`config.mk`:
```
export PLATFORM = asap7
export DESIGN_NAME = seg_scan_capture
export DESIGN_NICKNAME = d
export VERILOG_FILES = /design/src/rtl/seg_scan_pkg.sv /design/src/rtl/seg_scan_capture_decode.sv /design/src/rtl/seg_scan_capture.sv
export SDC_FILE = /design/constraint.sdc
export NUM_CORES = 1
export LEC_CHECK = 0
export BUFFER_PORTS_ARGS = -buffer_cell BUFx2_ASAP7_75t_R
export CAP_MARGIN = 20
export CORE_ASPECT_RATIO = 0.75
export CORE_MARGIN = 3
export CORE_UTILIZATION = 40
export CORNER = TC
export DETAILED_ROUTE_END_ITERATION = 6
export PLACE_DENSITY_LB_ADDON = 0.12
export REMOVE_ABC_BUFFERS = 1
export SYNTH_ARGS = -nofsm -noshare
export SYNTH_HDL_FRONTEND = slang
export SYNTH_SLANG_ARGS = --single-unit
```
`constraint.sdc`:
```
# times in ps, capacitances in fF
create_clock -name Clk -period 540 [get_ports Clk]
set_input_delay 54 -clock Clk [delete_from_list [all_inputs] [get_ports Clk]]
set_output_delay 54 -clock Clk [all_outputs]
set_load 5 [all_outputs]
```
`src/rtl/seg_scan_pkg.sv`:
```
// -----------------------------------------------------------------------------
// seg_scan_pkg
// Shared definitions for the 7-segment scan capture block:
//   - normalised segment patterns SEG_0..SEG_9, ordered {a,b,c,d,e,f,g},
//     where 1 means the segment is lit
//   - decode result codes for a blank digit and an unrecognised pattern
//   - the capture FSM state type
//   - small helpers that classify the digit-select vector and scan a frame
// -----------------------------------------------------------------------------
package seg_scan_pkg;

    localparam logic [6:0] SEG_0 = 7'h7E;
    localparam logic [6:0] SEG_1 = 7'h30;
    localparam logic [6:0] SEG_2 = 7'h6D;
    localparam logic [6:0] SEG_3 = 7'h79;
    localparam logic [6:0] SEG_4 = 7'h33;
    localparam logic [6:0] SEG_5 = 7'h5B;
    localparam logic [6:0] SEG_6 = 7'h5F;
    localparam logic [6:0] SEG_7 = 7'h70;
    localparam logic [6:0] SEG_8 = 7'h7F;
    localparam logic [6:0] SEG_9 = 7'h7B;

    localparam logic [3:0]  CODE_BLANK   = 4'hF;
    localparam logic [3:0]  CODE_INVALID = 4'hE;
    localparam logic [31:0] FRAME_BLANK  = 32'hFFFF_FFFF;

    typedef enum logic [1:0] {
        SYNC    = 2'd0,
        COLLECT = 2'd1,
        COMMIT  = 2'd2
    } state_t;

    // Number of active digit-select lines (0 = gap, 1 = digit, >1 = error).
    function automatic logic [3:0] sel_count(input logic [7:0] sel);
        logic [3:0] n;
        n = 4'd0;
        for (int k = 0; k < 8; k++) begin
            n = n + {3'b000, sel[k]};
        end
        return n;
    endfunction

    // Position of the active select line; only meaningful for one-hot input.
    function automatic logic [2:0] sel_index(input logic [7:0] sel);
        logic [2:0] idx;
        idx = 3'd0;
        for (int k = 0; k < 8; k++) begin
            if (sel[k]) begin
                idx = 3'(k);
            end
        end
        return idx;
    endfunction

    // True when any nibble of a frame is the invalid-pattern code.
    function automatic logic has_invalid(input logic [31:0] frame);
        logic hit;
        hit = 1'b0;
        for (int k = 0; k < 8; k++) begin
            if (frame[4*k +: 4] == CODE_INVALID) begin
                hit = 1'b1;
            end
        end
        return hit;
    endfunction

endpackage

```
`src/rtl/seg_scan_capture_decode.sv`:
```
// -----------------------------------------------------------------------------
// seg7_decode
// Combinational 7-segment to 4-bit code decoder.
//   i_seg  [6:0] : normalised segment pattern {a,b,c,d,e,f,g}, 1 = lit
//   o_code [3:0] : 0..9 for a recognised digit, F for all-off, E otherwise
// -----------------------------------------------------------------------------
module seg7_decode
    import seg_scan_pkg::*;
(
    input  logic [6:0] i_seg,
    output logic [3:0] o_code
);

    always_comb begin
        o_code = CODE_INVALID;
        case (i_seg)
            SEG_0:   o_code = 4'h0;
            SEG_1:   o_code = 4'h1;
            SEG_2:   o_code = 4'h2;
            SEG_3:   o_code = 4'h3;
            SEG_4:   o_code = 4'h4;
            SEG_5:   o_code = 4'h5;
            SEG_6:   o_code = 4'h6;
            SEG_7:   o_code = 4'h7;
            SEG_8:   o_code = 4'h8;
            SEG_9:   o_code = 4'h9;
            7'h00:   o_code = CODE_BLANK;
            default: o_code = CODE_INVALID;
        endcase
    end

endmodule

```
`src/rtl/seg_scan_capture.sv`:
```
// -----------------------------------------------------------------------------
// seg_scan_capture
// Receives a multiplexed 8-digit 7-segment bus, debounces each scanned digit,
// decodes it and publishes complete frames.
//
// Ports:
//   Clk           system clock
//   RST           synchronous reset, active high
//   EN            capture enable; low freezes the sample pipeline and the FSM
//   SegsChose[7:0] digit select, bit i selects digit i (digit 0 rightmost)
//   SegsValue[6:0] segment lines {a,b,c,d,e,f,g}
//   Digits[31:0]  last committed frame, nibble i = digit i
//   FrameValid    one-cycle pulse when Digits is written
//   FrameChanged  one-cycle pulse with FrameValid when the frame differs
//   FrameErr      one-cycle pulse on ordering/select error or watchdog expiry
//   BadDigit      high while the committed frame holds an invalid (E) nibble
//
// Optional build macro SEG_CAPTURE_TIMEOUT_EN: adds a watchdog that abandons a
// partially collected frame after TIMEOUT_CYCLES enabled cycles without an
// accepted digit, blanking Digits.
// -----------------------------------------------------------------------------
module seg_scan_capture
    import seg_scan_pkg::*;
#(
    parameter int SETTLE_CYCLES  = 4,
    parameter int SEL_ACTIVE_LOW = 1,
    parameter int SEG_ACTIVE_LOW = 1,
    parameter int TIMEOUT_CYCLES = 4096
) (
    input  logic        Clk,
    input  logic        RST,
    input  logic        EN,
    input  logic [7:0]  SegsChose,
    input  logic [6:0]  SegsValue,
    output logic [31:0] Digits,
    output logic        FrameValid,
    output logic        FrameChanged,
    output logic        FrameErr,
    output logic        BadDigit
);

    localparam logic [7:0] SETTLE = 8'(SETTLE_CYCLES);

    // Normalised sample (1 = active) and the sample before it.
    logic [7:0]       r_sel;
    logic [6:0]       r_seg;
    logic [7:0]       r_prev_sel;
    logic [6:0]       r_prev_seg;
    logic [7:0]       r_cnt;

    state_t           r_state;
    logic [2:0]       r_idx;
    logic [7:0][3:0]  r_shadow;
    logic [31:0]      r_digits;
    logic             r_frame_valid;
    logic             r_frame_changed;
    logic             r_frame_err;
    logic             r_bad_digit;

    logic             w_same;
    logic [7:0]       w_cnt_next;
    logic             w_settled;
    logic [3:0]       w_sel_n;
    logic [2:0]       w_idx;
    logic [3:0]       w_code;
    logic             w_accept;
    logic             w_sel_err;

    always_ff @(posedge Clk) begin
        if (RST) begin
            r_sel      <= '0;
            r_seg      <= '0;
            r_prev_sel <= '0;
            r_prev_seg <= '0;
            r_cnt      <= '0;
        end else if (EN) begin
            r_sel      <= (SEL_ACTIVE_LOW != 0) ? ~SegsChose : SegsChose;
            r_seg      <= (SEG_ACTIVE_LOW != 0) ? ~SegsValue : SegsValue;
            r_prev_sel <= r_sel;
            r_prev_seg <= r_seg;
            r_cnt      <= w_cnt_next;
        end
    end

    assign w_same     = ({r_sel, r_seg} == {r_prev_sel, r_prev_seg});
    assign w_cnt_next = !w_same ? 8'd1 : ((r_cnt == SETTLE) ? r_cnt : r_cnt + 8'd1);
    // Fires only on the arrival at SETTLE; a saturated counter holding the
    // same sample does not fire again. A change reloading straight to
    // SETTLE (SETTLE_CYCLES == 1) counts as a new arrival.
    assign w_settled  = (w_cnt_next == SETTLE) && (!w_same || (r_cnt != SETTLE));
    assign w_sel_n    = sel_count(r_sel);
    assign w_idx      = sel_index(r_sel);
    assign w_accept   = EN && w_settled && (w_sel_n == 4'd1);
    // One error per distinct multi-select pattern, not one per cycle.
    assign w_sel_err  = EN && !w_same && (w_sel_n > 4'd1);

    seg7_decode u_decode (
        .i_seg  (r_seg),
        .o_code (w_code)
    );

`ifdef SEG_CAPTURE_TIMEOUT_EN
    localparam logic [31:0] WD_LAST = 32'(TIMEOUT_CYCLES - 1);
    logic [31:0] r_wd;
    logic        w_timeout;

    assign w_timeout = (r_state == COLLECT) && (r_wd == WD_LAST);

    always_ff @(posedge Clk) begin
        if (RST) begin
            r_wd <= '0;
        end else if (EN) begin
            if ((r_state != COLLECT) || w_accept || w_sel_err || w_timeout) begin
                r_wd <= '0;
            end else begin
                r_wd <= r_wd + 32'd1;
            end
        end
    end
`endif

    always_ff @(posedge Clk) begin
        if (RST) begin
            r_state         <= SYNC;
            r_idx           <= 3'd0;
            r_shadow        <= FRAME_BLANK;
            r_digits        <= FRAME_BLANK;
            r_frame_valid   <= 1'b0;
            r_frame_changed <= 1'b0;
            r_frame_err     <= 1'b0;
            r_bad_digit     <= 1'b0;
        end else begin
            r_frame_valid   <= 1'b0;
            r_frame_changed <= 1'b0;
            r_frame_err     <= 1'b0;
            if (EN) begin
                // The commit always lands; events seen in the same cycle are
                // handled below as if already back in COLLECT with idx 0.
                if (r_state == COMMIT) begin
                    r_digits        <= r_shadow;
                    r_frame_valid   <= 1'b1;
                    r_frame_changed <= (r_shadow != r_digits);
                    r_bad_digit     <= has_invalid(r_shadow);
                end
                if (w_sel_err) begin
                    r_frame_err <= 1'b1;
                    r_state     <= SYNC;
                    r_idx       <= 3'd0;
                    r_shadow    <= FRAME_BLANK;
                end else if (w_accept) begin
                    if (r_state == SYNC) begin
                        if (w_idx == 3'd0) begin
                            r_shadow <= {28'hFFF_FFFF, w_code};
                            r_idx    <= 3'd1;
                            r_state  <= COLLECT;
                        end
                    end else if (w_idx == r_idx) begin
                        r_shadow[r_idx] <= w_code;
                        if (r_idx == 3'd7) begin
                            r_idx   <= 3'd0;
                            r_state <= COMMIT;
                        end else begin
                            r_idx   <= r_idx + 3'd1;
                            r_state <= COLLECT;
                        end
                    end else begin
                        r_frame_err <= 1'b1;
                        // An out-of-order digit 0 is itself a valid frame start.
                        if (w_idx == 3'd0) begin
                            r_shadow <= {28'hFFF_FFFF, w_code};
                            r_idx    <= 3'd1;
                            r_state  <= COLLECT;
                        end else begin
                            r_shadow <= FRAME_BLANK;
                            r_idx    <= 3'd0;
                            r_state  <= SYNC;
                        end
                    end
                end else if (r_state == COMMIT) begin
                    r_state <= COLLECT;
`ifdef SEG_CAPTURE_TIMEOUT_EN
                end else if (w_timeout) begin
                    r_frame_err     <= 1'b1;
                    r_state         <= SYNC;
                    r_idx           <= 3'd0;
                    r_shadow        <= FRAME_BLANK;
                    r_digits        <= FRAME_BLANK;
                    r_frame_valid   <= 1'b1;
                    r_frame_changed <= (r_digits != FRAME_BLANK);
                    r_bad_digit     <= 1'b0;
`endif
                end
            end
        end
    end

    assign Digits       = r_digits;
    assign FrameValid   = r_frame_valid;
    assign FrameChanged = r_frame_changed;
    assign FrameErr     = r_frame_err;
    assign BadDigit     = r_bad_digit;

endmodule
```
* After elaboration in Yosys (flattened, before gate mapping)
Cells that the tools add are included.
** Storage, ports and cells
- Register bits :: 111
- Bits of input ports :: 18
- Output and inout port bits :: 36
- Logic and storage cells :: 130
** Operators by class
- Add/subtract/negate cells :: 9
- Magnitude comparators :: 3
- Equality and inequality tests :: 29
- Multiplexer cells :: 47
- Bitwise logic cells :: 4
- Reductions and logical operators :: 18
** Operator list (count)
- 32-bit 2-to-1 mux :: 5
- 7-bit == test (second input constant) :: 8
- 4-bit one-hot mux with 11 select lines :: 1
- 3-bit 2-to-1 mux :: 12
- 32-bit bitwise mux :: 1
- 4-bit == test (second input constant) :: 8
- 32-bit inequality test :: 1
- 4-bit by 1-bit adder with 4-bit output :: 4
- 8-bit by 3-bit == test with 1-bit output (second input constant) :: 2
- 1-bit 2-to-1 mux :: 16
- 8-bit 2-to-1 mux :: 2
- 15-bit == test :: 1
- 7-bit by 6-bit == test with 1-bit output (second input constant) :: 2
- 2-bit 2-to-1 mux :: 7
- 4-bit demux with 3-bit select :: 1
- 8-bit by 1-bit adder with 8-bit output (second input constant) :: 1
- 4-bit 2-to-1 mux :: 2
- 8-bit by 3-bit inequality test with 1-bit output (second input constant) :: 1
- 8-bit NOT :: 1
- 7-bit logical NOT :: 1
- 7-bit NOT :: 1
- 1-bit logical AND :: 6
- 3-bit AND reduction :: 2
- 3-bit by 1-bit adder with 4-bit output :: 1
- other kinds (22) :: 23

* Depth between registers and ports, before layout
Gate-level depths: netlist of run 1.
- Depth in word-level cells :: 13
- Gate-level depth with buffers :: 10
- Depth with buffers taken out :: 9

* Modules after synthesis
A second synthesis of run 1 with hierarchy kept.
** Unflattened totals
- Cell total of the unflattened synthesis :: 736
- Area total of the unflattened synthesis :: 92.641 µm²
** Modules (own cells, without submodules)
- seg_scan_capture :: times used 1, cells each 697, area each 89.011 µm², seq. area each 32.368 µm²
- seg7_decode :: times used 1, cells each 39, area each 3.630 µm², seq. area each 0.000 µm²

* Worst setup path after synthesis of run 1
OpenSTA, ideal clock, no wires.
- Kind :: flip-flop to flip-flop
- From :: register r_sel[3]
- To :: register r_shadow[1] in the netlist's numbering
- Library setup time :: 20.0 ps
- Data arrival time :: 411.1 ps
- Required time :: 520.0 ps
- Slack :: 108.9 ps
- Cell stages (with the launch flop) :: 10
- Path buffers :: 0
- Period minus slack after synthesis :: 431.1 ps
- Cell sequence :: DFFHQNx1 > INVx1 > FAx1 > XNOR2x2 > XNOR2x2 > AND4x1 > OA31x2 > AND4x1 > OR4x1 > OA31x2
** Between the ends
- Word-level cells in the longest chain between the ends :: 11
- Elaborated cells between the ends (all ways) :: 32
- Those cells by class :: add/sub: 5; order compare: 1; eq/ne: 5; mux: 11; reduce/logical: 10
** Ends and longest elaborated chain
- from (decl) :: RTL line seg_scan_capture.sv:45 : logic [7:0] r_sel;
- from (signal assigned) :: RTL line seg_scan_capture.sv:77 : r_sel <= (SEL_ACTIVE_LOW != 0) ? ~SegsChose : SegsChose;
- branches (longest 11 deep; another with 3-bit by 1-bit adder with 4-bit output)
- to (signal assigned) :: RTL line seg_scan_capture.sv:153 : r_shadow <= {28'hFFF_FFFF, w_code};
- to (signal, indexed assignment) :: RTL line seg_scan_capture.sv:158 : r_shadow[r_idx] <= w_code;
- to (signal assigned) :: RTL line seg_scan_capture.sv:170 : r_shadow <= {28'hFFF_FFFF, w_code};
- to (decl) :: RTL line seg_scan_capture.sv:53 : logic [7:0][3:0] r_shadow;
Parallel ways; which one is timed is not known. The select of a mux whose other input is x is not followed.
A chain may end at the register's enable or synchronous reset.

* Final worst setup path of run 1
- From :: register r_sel[3]
- To :: register r_shadow[10] in the netlist's numbering
** Between the ends
- Word-level cells in the longest chain between the ends :: 10
- Elaborated cells between the ends (all ways) :: 31
- Those cells by class :: add/sub: 5; order compare: 1; eq/ne: 5; mux: 10; reduce/logical: 10
** Ends and longest elaborated chain
- branches (longest 10 deep; another with 3-bit by 1-bit adder with 4-bit output)
Parallel ways; which one is timed is not known. The select of a mux whose other input is x is not followed.

==> results by group, run 1 <==
Clock network
  – Skew-Pair Late Insertion Delay: 71 ps
  – Root buffer cell: BUFx4
  – H-tree depth reported by CTS: 3
  – TritonCTS clock tree: done
  – Post-cts gate resize count: 0
  – Total setup buffers inserted after CTS: 0
  – Count of hold-fix buffers inserted at cts: 0
  – Clk buf depth: 2
  – Clock Sink Count: 111
  – Reg clk slew, reported paths: 32 ps
  – Number of clock buffers inserted by TritonCTS: 9

STA
  – RSZ-0062 raised after global routing: false
  – Total count of hold-check failures in the final report: 0
  – Worst-Margin Slew: around 210 ps
  – Largest clock skew in the final design: 5.530 ps
  – Setup Viol. Count Final: 0
  – Final cycle utilization of the critical path: 88.47%
  – Slack of the critical path: roughly 62 ps
  – Maximum clock frequency: 2093 MHz
  – Shortest period the worst path allows: 477.7 ps
  – Post-Route Setup TNS: 0 ps
  – Number of slew-limit violations in the final report: 0
  – Slew margin rel.: 35.08%

Routing
  – First-iteration detailed-routing DRC count: about 210
  – Count of TritonRoute iterations in the first routing pass: 3
  – M4 WL: 177 µm
  – Routed via count divided by cell count: approximately 7.6
  – Average wire length per cell after detail routing: 2.396 µm
  – Total via count in the routed design: 6,809
  – Drt total wl: 2137 µm
  – Number of nets with antenna violations after detailed routing: 0
  – Routed wl M3: roughly 930 µm
  – Residual DRC: 0
  – M2 Routed Length: slightly below 1000 µm

Layout
  – Most common cell after layout, fill and taps aside: DFFHQNx1
  – Share of cells above drive strength 1: 28.77%
  – Filler Cell Count: 1,215
  – Commonest cells after routing, fill and taps aside: DFFHQNx1 (111), NAND2x1 (109), INVx1 (98)
  – Diode count: 0
  – Final net count: around 800
  – Final cell area excluding filler cells: 99.87 µm²
  – Final standard cell utilization of the core: 43.51%
  – Area taken by multi-input logic gates: 53.74 µm²
  – Syn-to-layout area delta: 5.515%
  – Footprint of the flip-flops and latches: 32.37 µm²

Synth
  – Most area-hungry cell type in the Yosys netlist: DFFHQNx1
  – Count of mapped cells out of synthesis: 772
  – Count of distinct cell types in the synthesized netlist: 36
  – YS warnings: 1
  – Synthesized area per cell: 0.1226 µm²
  – Synth Cell Area: between 90 and 100 µm²
  – Dominant synthesized flop cell: DFFHQNx1
  – Top cells by area in the synthesized netlist: DFFHQNx1 (34%), NAND2x1 (10%), XOR2x2 (6.9%)
  – Number of storage elements in the synthesis netlist: 111
  – Async set-or-reset flop fraction in the synthesized netlist: 0%
  – Fraction of post-synthesis cell area in the top cell type by area: around 34%
  – Sequential area share after synthesis: 34.20%

Floorplanning
  – Placeable core area: 229.5 µm²
  – Row count: 48
  – Starting Density: 41.23%
  – Count of pins on the block boundary: 54
  – DIE WIDTH: 23.76 µm
  – Die span in y: roughly 19 µm
  – Full die area: 459.1 µm²

Hold path
  – Worst hold path type: input port to flop

Critical path
  – Type of the worst setup path: flop to flop
  – Top cell by count, worst path: XNOR2x2
  – Max stage delay on crit path: 72 ps
  – Cell type group with the largest total delay on the critical path: compound AO/OA/AOI/OAI gates
  – Worst path buffer plus inverter count: 2
  – Type of destination of the critical path: flop
  – Maximum net fanout on the critical path: 18
  – Critical-path top delay cell: DFFHQNx1
  – Worst path arrival time: between 500 and 600 ps
  – Ordered list of cells on the worst path: INVx1 -> FAx1 -> XNOR2x2 -> XNOR2x2 -> OA211x2 -> OAI21x1 -> AND2x2 -> BUFx3 -> NOR2x1 -> OA21x2
  – CP Launch Type: flop
  – Critical path required time: between 600 and 700 ps

GRT
  – First-pass GRT wire length: between 3000 and 4000 µm
  – Routing usage on M4: 1.960%
  – Most crowded layer after global routing: M2
  – Grt M3 use: 9.854%
  – Congestion Overflow GR: 0
  – M2 Usage GRT: 13.93%
  – Total global-route track usage: 5.532%
  – Via count of the first global-routing pass: 6,169
  – Maximum number of pins on one net before global-route repair: 51

Placed design
  – Routability-driven placement congestion ratio: 0.5403
  – Cell area after placement: 97.88 µm²
  – HPWL after detailed placement: 1616 µm
  – Number of input and output port buffers inserted: 53
  – Setup WS pre-CTS: 66.01 ps

Power and ir drop
  – Maximum vdd drop: 2.221 mV
  – Cell area power density: 4748 nW/µm²
  – LEAKAGE: 93.56 nW

Outcome
  – Result of the run: finished clean

Run
  – Count of max-cap constraint violations: 0
registers in the layout (all words and copies together), names as in the netlist:
signal	count
r_prev_sel	8
r_seg	7
Digits	32
r_shadow	32
FrameValid	1
r_prev_seg	7
r_idx	3
BadDigit	1
r_cnt	8
r_state	2
FrameErr	1
r_sel	8
FrameChanged	1
layout make-up:
type	instances	area share (%)
clock inverters	5	0.4380
repair buffers	61	4.686
clock buffers	11	1.562
multi-input cells	510	53.81
well taps	96	2.803
flip-flops and latches	111	32.41
inverters	98	4.292
through the flow:
step / hold WS (ps) / cells / power, W
global placement: 58.66 / 876 / 0.0003353
detailed placement: 59.05 / 876 / 0.0003362
CTS: 14.38 / 892 / 0.0004774
global route: 13.24 / 892 / 0.0004876
floorplan: 48.71 / 719 / 0.0003191
finish: 17.59 / 892 / 0.0004742
report_power, final:
part / internal (W) / switching [W]
Clock: 0.0000613 / 0.0000873
Combinational: 0.0000318 / 0.0000392
Sequential: 0.000246 / 0.00000824
Total: 0.000339 / 0.000135
worst reg2reg max path: stages, from the launching register on:
cell and delay [ps]:
DFFHQNx1 72, INVx1 32, FAx1 71, XNOR2x2 41, XNOR2x2 41, OA211x2 42
OAI21x1 22, AND2x2 54, BUFx3 45, NOR2x1 27, OA21x2 30
cell usage after synthesis (2+ instances only):
| cell | number |
|---|---|
| BUFx3 | 7 |
| AO21x1 | 48 |
| OA31x2 | 2 |
| OA33x2 | 3 |
| NAND2x1 | 109 |
| NOR3x1 | 6 |
| AND2x2 | 17 |
| OR3x1 | 32 |
| XNOR2x2 | 4 |
| AND3x1 | 21 |
| NOR2x1 | 20 |
| AOI211x1 | 3 |
| BUFx6f | 4 |
| AND4x1 | 15 |
| OA211x2 | 40 |
| AO32x1 | 3 |
| DFFHQNx1 | 111 |
| INVx1 | 98 |
| OAI21x1 | 6 |
| AO221x1 | 5 |
| AND5x1 | 5 |
| OR2x2 | 6 |
| OR5x1 | 5 |
| XOR2x2 | 41 |
| AO22x1 | 5 |
| OAI22x1 | 2 |
| AOI21x1 | 10 |
| BUFx2 | 42 |
| OR4x1 | 61 |
| OA21x2 | 35 |
worst paths after layout:
| kind | slack [ps] | startpoint | end | cells past startpoint |
|---|---|---|---|---|
| max reg2reg | 62 | r_sel[3] | r_shadow[10] | 10 |
| max | 62 | r_sel[3] | r_shadow[10] | 10 |
| min | 18 | EN | FrameErr | 2 |
| min reg2reg | 59 | BadDigit | BadDigit | 1 |
layer usage:
metal	vias to the layer above	share of wire (%)
M7	-	0
M6	0	0
M5	0	2.4
M4	49	8.3
M3	317	43
M2	3750	46
M1	2693	-
logic make-up after synthesis:
logic type	count (synthesis)	synth area share (%)
AO/OA/AOI/OAI	165	19.24
XOR/XNOR	45	7.625
adder cells (fa/ha/maj)	2	0.3543
buffers and inverters	151	9.026
flip-flops	111	34.20
AND/OR/NAND/NOR	298	29.56
Power figures use the tool's default switching activity.
==> inputs of run 2 (changes only) <==
Settings changed: CORE_MARGIN 3 to default.
==> run 2 against run 1 <==
Die area decreased by 34%. Global-route usage increased by 2.5 points. First-iteration DRC count decreased by 4.3%. Clock-buffer cell count decreased by 2. Non-clock buffer count unchanged. Sequential share of layout area about the same. Clock power decreased by 11%. Maximum frequency decreased by 2.3%. Largest cell class unchanged. Power decreased by 3.4%.
==> results by group, run 2 (same netlist as run 1, synthesis figures left out) <==
Layout
  – Commonest cells after routing, fill and taps aside: DFFHQNx1 (111), NAND2x1 (109), INVx1 (98)
  – Filler Cell Count: between 1,000 and 1,500
  – Diode count: 0
  – Most common cell after layout, fill and taps aside: DFFHQNx1
  – Syn-to-layout area delta: 5.469%
  – Share of cells above drive strength 1: 28.77%
  – Final net count: 810

Floorplanning
  – Placeable core area: 234.3 µm²
  – Starting Density: 40.39%
  – Die span in y: between 15 and 20 µm
  – Full die area: 302.8 µm²
  – DIE WIDTH: 19.76 µm
  – Row count: 49
  – Count of pins on the block boundary: 54

Routing
  – Number of nets with antenna violations after detailed routing: 0
  – Drt total wl: 1987 µm
  – Routed wl M3: 869 µm
  – Average wire length per cell after detail routing: about 2.2 µm
  – M4 WL: about 140 µm
  – First-iteration detailed-routing DRC count: 202
  – Routed via count divided by cell count: between 7 and 8
  – Total via count in the routed design: 6,753
  – M2 Routed Length: ~940 µm
  – Count of TritonRoute iterations in the first routing pass: 4
  – Residual DRC: 0

Critical path
  – Maximum net fanout on the critical path: 21
  – Ordered list of cells on the worst path: INVx1 -> FAx1 -> XNOR2x2 -> XNOR2x2 -> OA211x2 -> OAI21x1 -> AND2x2 -> BUFx3 -> OR4x1 -> OA21x2
  – Max stage delay on crit path: 73 ps
  – CP Launch Type: flop
  – Type of destination of the critical path: flop
  – Critical path required time: 599 ps
  – Register-to-register setup slack: 51 ps
  – Critical-path top delay cell: DFFHQNx1
  – Cell type group with the largest total delay on the critical path: compound AO/OA/AOI/OAI gates
  – Top cell by count, worst path: XNOR2x2
  – Worst path arrival time: 548 ps
  – Type of the worst setup path: flop to flop
  – Worst path buffer plus inverter count: 2

STA
  – Setup Viol. Count Final: 0
  – RSZ-0062 raised after global routing: false
  – Shortest period the worst path allows: 488.8 ps
  – Post-Route Setup TNS: 0 ps
  – Worst-Margin Slew: about 200 ps
  – Slack of the critical path: a little over 50 ps
  – Slew margin rel.: 38.91%
  – Number of slew-limit violations in the final report: 0
  – Largest clock skew in the final design: 6.804 ps
  – Total count of hold-check failures in the final report: 0
  – Maximum clock frequency: 2046 MHz
  – Final cycle utilization of the critical path: 90.52%

Placed design
  – Setup WS pre-CTS: about 58 ps
  – Number of input and output port buffers inserted: 53
  – HPWL after detailed placement: 1454 µm
  – Routability-driven placement congestion ratio: 0.5562

Clock network
  – Reg clk slew, reported paths: 34 ps
  – TritonCTS clock tree: done
  – H-tree depth reported by CTS: 3
  – Skew-Pair Late Insertion Delay: 71 ps
  – Clock Sink Count: 111
  – Count of hold-fix buffers inserted at cts: 0
  – Post-cts gate resize count: 0
  – Number of clock buffers inserted by TritonCTS: 9
  – Root buffer cell: BUFx4
  – Total setup buffers inserted after CTS: 0
  – Clk buf depth: 2

Hold path
  – Worst hold path type: input port to flop

Run
  – Count of max-cap constraint violations: 0

GRT
  – Congestion Overflow GR: 0
  – Maximum number of pins on one net before global-route repair: 72
  – Total global-route track usage: 7.982%
  – First-pass GRT wire length: 3082 µm
  – Via count of the first global-routing pass: 6,100

Power and ir drop
  – Maximum vdd drop: 1.364 mV
  – Cell area power density: 4589 nW/µm²
  – LEAKAGE: 93.01 nW

Outcome
  – Result of the run: finished clean
==> run 2: through the flow <==
stage / util [%] / area (µm²) / std cells / hold slack [ps] / power [W]
2_1_floorplan: - / 90.40 / 719 / 48.71 / 0.0003191
3_3_place_gp: 41.79 / 97.93 / 878 / 58.20 / 0.0003354
3_5_place_dp: 41.79 / 97.93 / 878 / 58.03 / 0.0003361
4_1_cts: 42.60 / 99.83 / 894 / 13.79 / 0.0004608
5_1_grt: 42.60 / 99.83 / 894 / 13.27 / 0.0004718
6_report: 42.60 / 99.83 / 894 / 15.56 / 0.0004581
==> run 2: where the power goes <==
group / internal (W) / total, W / switching [W]
Clock: 0.0000395 / 0.000132 / 0.0000930
Combinational: 0.0000318 / 0.0000712 / 0.0000393
Sequential: 0.000246 / 0.000254 / 0.00000831
==> run 2: worst paths after layout <==
kind                 start      endpoint  cells after the start
hold reg to reg   BadDigit      BadDigit                      1
setup reg to reg  r_sel[3]  r_shadow[21]                     10
setup / recovery  r_sel[3]  r_shadow[21]                     10
hold / removal          EN      FrameErr                      2
==> run 2: final cells by class <==
class                      instances  area, µm²  area share (%)
tap                               98      2.858           2.863
inverter                          98      4.287           4.294
multi-input combinational        510      53.74           53.83
clock inverter                     7     0.9769          0.9785
sequential                       111      32.37           32.42
clock buffer                       9     0.9185          0.9201
timing repair buffer              61      4.680           4.688
==> run 2: worst reg2reg max path, delay by kind of cell (launching register included) <==
family,cells,stage delay [ps]
AO/OA/AOI/OAI,3,87
AND/OR/NAND/NOR,2,83
buffers and inverters,2,82
XOR/XNOR,2,82
flip-flops,1,72
adder cells (fa/ha/maj),1,71
==> run 2: routing by layer <==
layer	up-vias	track usage [%]	part of all wire, %
M1	2693	-	-
M2	3699	21.45	47
M3	316	14.14	44
M4	45	1.936	7.1
M5	0	1.452	1.7
M6	0	0	0
M7	-	0	0
==> inputs of run 3 (changes only) <==
Clock period 540 ps to 609 ps, I/O delays scaled along.
==> run 3 against run 2 <==
Largest cell class unchanged. Clock skew down 0.23 ps. Sequential power down 11%. Highest routed layer unchanged. Non-clock buffer count decreased by 2. Worst setup slack better by 39 ps. Flip-flop and latch count did not move. Clock power is essentially flat. Via count down 0.65%.
==> results by group, run 3 (same netlist as run 1, synthesis figures left out) <==
Power and ir drop
  – Maximum vdd drop: 1.439 mV
  – Cell area power density: between 4000 and 5000 nW/µm²
  – P_sw: 0.0001222 W
  – Combinational share of power: between 10% and 20%
  – Seq pwr share: 54.1%
  – Power share of the clock group: 31.2%
  – Sum of internal, switching and leakage power: 0.0004171 W
  – Sw Share: between 20 and 30%
  – LEAKAGE: 92.99 nW
  – Internal power contribution: 0.0002948 W

Clock network
  – TritonCTS clock tree: done
  – Total setup buffers inserted after CTS: 0
  – Count of hold-fix buffers inserted at cts: 0
  – Root buffer cell: BUFx4
  – Skew-Pair Late Insertion Delay: about 72 ps
  – Number of clock buffers inserted by TritonCTS: 9
  – Post-cts gate resize count: 0
  – Clk buf depth: 2
  – Clock Sink Count: 111
  – H-tree depth reported by CTS: 3
  – Reg clk slew, reported paths: 34 ps

Routing
  – Routed wl M3: 866 µm
  – Highest layer used for signal routing: M5
  – Routed via count divided by cell count: 7.521
  – Drt total wl: 1977 µm
  – First-iteration detailed-routing DRC count: 217
  – Average wire length per cell after detail routing: roughly 2.2 µm
  – Count of TritonRoute iterations in the first routing pass: 4
  – Number of nets with antenna violations after detailed routing: 0
  – Total via count in the routed design: ~6,700
  – Residual DRC: 0
  – M2 Routed Length: 928 µm
  – M4 WL: 146 µm

STA
  – Maximum clock frequency: 1927 MHz
  – Worst-Margin Slew: 213.8 ps
  – Setup Viol. Count Final: 0
  – Final cycle utilization of the critical path: between 80 and 90%
  – Largest clock skew in the final design: 6.572 ps
  – Number of slew-limit violations in the final report: 0
  – Total count of hold-check failures in the final report: 0
  – Shortest period the worst path allows: between 500 and 600 ps
  – Slew margin rel.: between 30% and 40%
  – Post-Route Setup TNS: 0 ps
  – RSZ-0062 raised after global routing: false

Placed design
  – Cell area after placement: 97.64 µm²
  – Number of input and output port buffers inserted: 53
  – Routability-driven placement congestion ratio: 0.5689
  – HPWL after detailed placement: 1450 µm
  – Placed cell count: 876

Layout
  – Final cell area excluding filler cells: roughly 100 µm²
  – Share of cells above drive strength 1: 28.59%
  – Final net count: between 800 and 900
  – Commonest cells after routing, fill and taps aside: DFFHQNx1 (111), NAND2x1 (109), INVx1 (98)
  – Diode count: 0
  – Most common cell after layout, fill and taps aside: DFFHQNx1
  – Filler Cell Count: 1,209
  – Post-route insts no fill: 892
  – Syn-to-layout area delta: 5.438%

Floorplanning
  – Full die area: between 300 and 400 µm²
  – Count of pins on the block boundary: 54
  – Die span in y: 15.32 µm
  – Row count: 49
  – DIE WIDTH: 19.76 µm
  – Placeable core area: 234.3 µm²
  – Starting Density: 40.39%

Critical path
  – Type of the worst setup path: flop to flop
  – Max stage delay on crit path: 88 ps
  – Worst path arrival time: approximately 580 ps
  – Critical-path top delay cell: AND2x2
  – Maximum net fanout on the critical path: 45
  – Ordered list of cells on the worst path: INVx1 -> FAx1 -> XNOR2x2 -> XNOR2x2 -> OA211x2 -> OAI21x1 -> AND2x2 -> AOI21x1 -> OA33x2
  – Top cell by count, worst path: XNOR2x2
  – Type of destination of the critical path: flop
  – Critical path required time: roughly 680 ps
  – CP Launch Type: flop

GRT
  – Via count of the first global-routing pass: 6,313
  – Maximum number of pins on one net before global-route repair: 48
  – First-pass GRT wire length: 3114 µm
  – Congestion Overflow GR: 0
  – Total global-route track usage: 8.059%

Hold path
  – Worst hold path type: input port to flop

Run
  – Count of max-cap constraint violations: 0

Outcome
  – Result of the run: finished clean
## run 3: final timing paths
path	end	start	slack, ps	cells after the start
worst max-delay path	r_shadow[28]	r_sel[3]	90	9
worst min-delay path	r_seg[1]	SegsValue[1]	25	3
worst max register to register	r_shadow[28]	r_sel[3]	90	9
worst min register to register	BadDigit	BadDigit	58	1
## run 3: layer usage
metal | global-route usage [%] | vias up
M5 | 1.674 | 0
M6 | 0 | 0
M3 | 14.56 | 288
M7 | 0 | -
M4 | 2.183 | 35
M2 | 20.90 | 3697
M1 | - | 2689
## run 3: worst max-delay path: cells and delay by family, from the launching register on
kind	cells	cell delay (ps)
AO/OA/AOI/OAI	4	154
XOR/XNOR	2	81
buffers and inverters	1	31
adder cells (fa/ha/maj)	1	70
flip-flops	1	72
AND/OR/NAND/NOR	1	88
## run 3: power groups by stage
stage,clock (W),combinational (W),sequential [W]
6_report,0.000130,0.0000614,0.000226
5_1_grt,0.000138,0.0000646,0.000226
4_1_cts,0.000132,0.0000615,0.000226
3_5_place_dp,0,0.0000613,0.000235
3_3_place_gp,0,0.0000608,0.000235
2_1_floorplan,0,0.0000491,0.000234
## run 3: final cells by class
type / instances / area, µm² / area share [%]
Clock inverter: 6 / 0.8019 / 0.8035
Clock buffer: 10 / 1.356 / 1.359
Sequential cell: 111 / 32.37 / 32.43
Tap cell: 98 / 2.858 / 2.863
Inverter: 98 / 4.287 / 4.295
Timing Repair Buffer: 59 / 4.389 / 4.397
Multi-Input combinational cell: 510 / 53.74 / 53.85
## run 3: metrics by stage
step	setup WS, ps	hold WS (ps)	utilization, %
floorplan	145.9	55.61	-
global placement	115.0	58.50	41.67
detailed placement	108.7	58.42	41.67
CTS	102.6	22.66	42.59
global route	70.95	20.22	42.59
finish	90.19	25.00	42.59
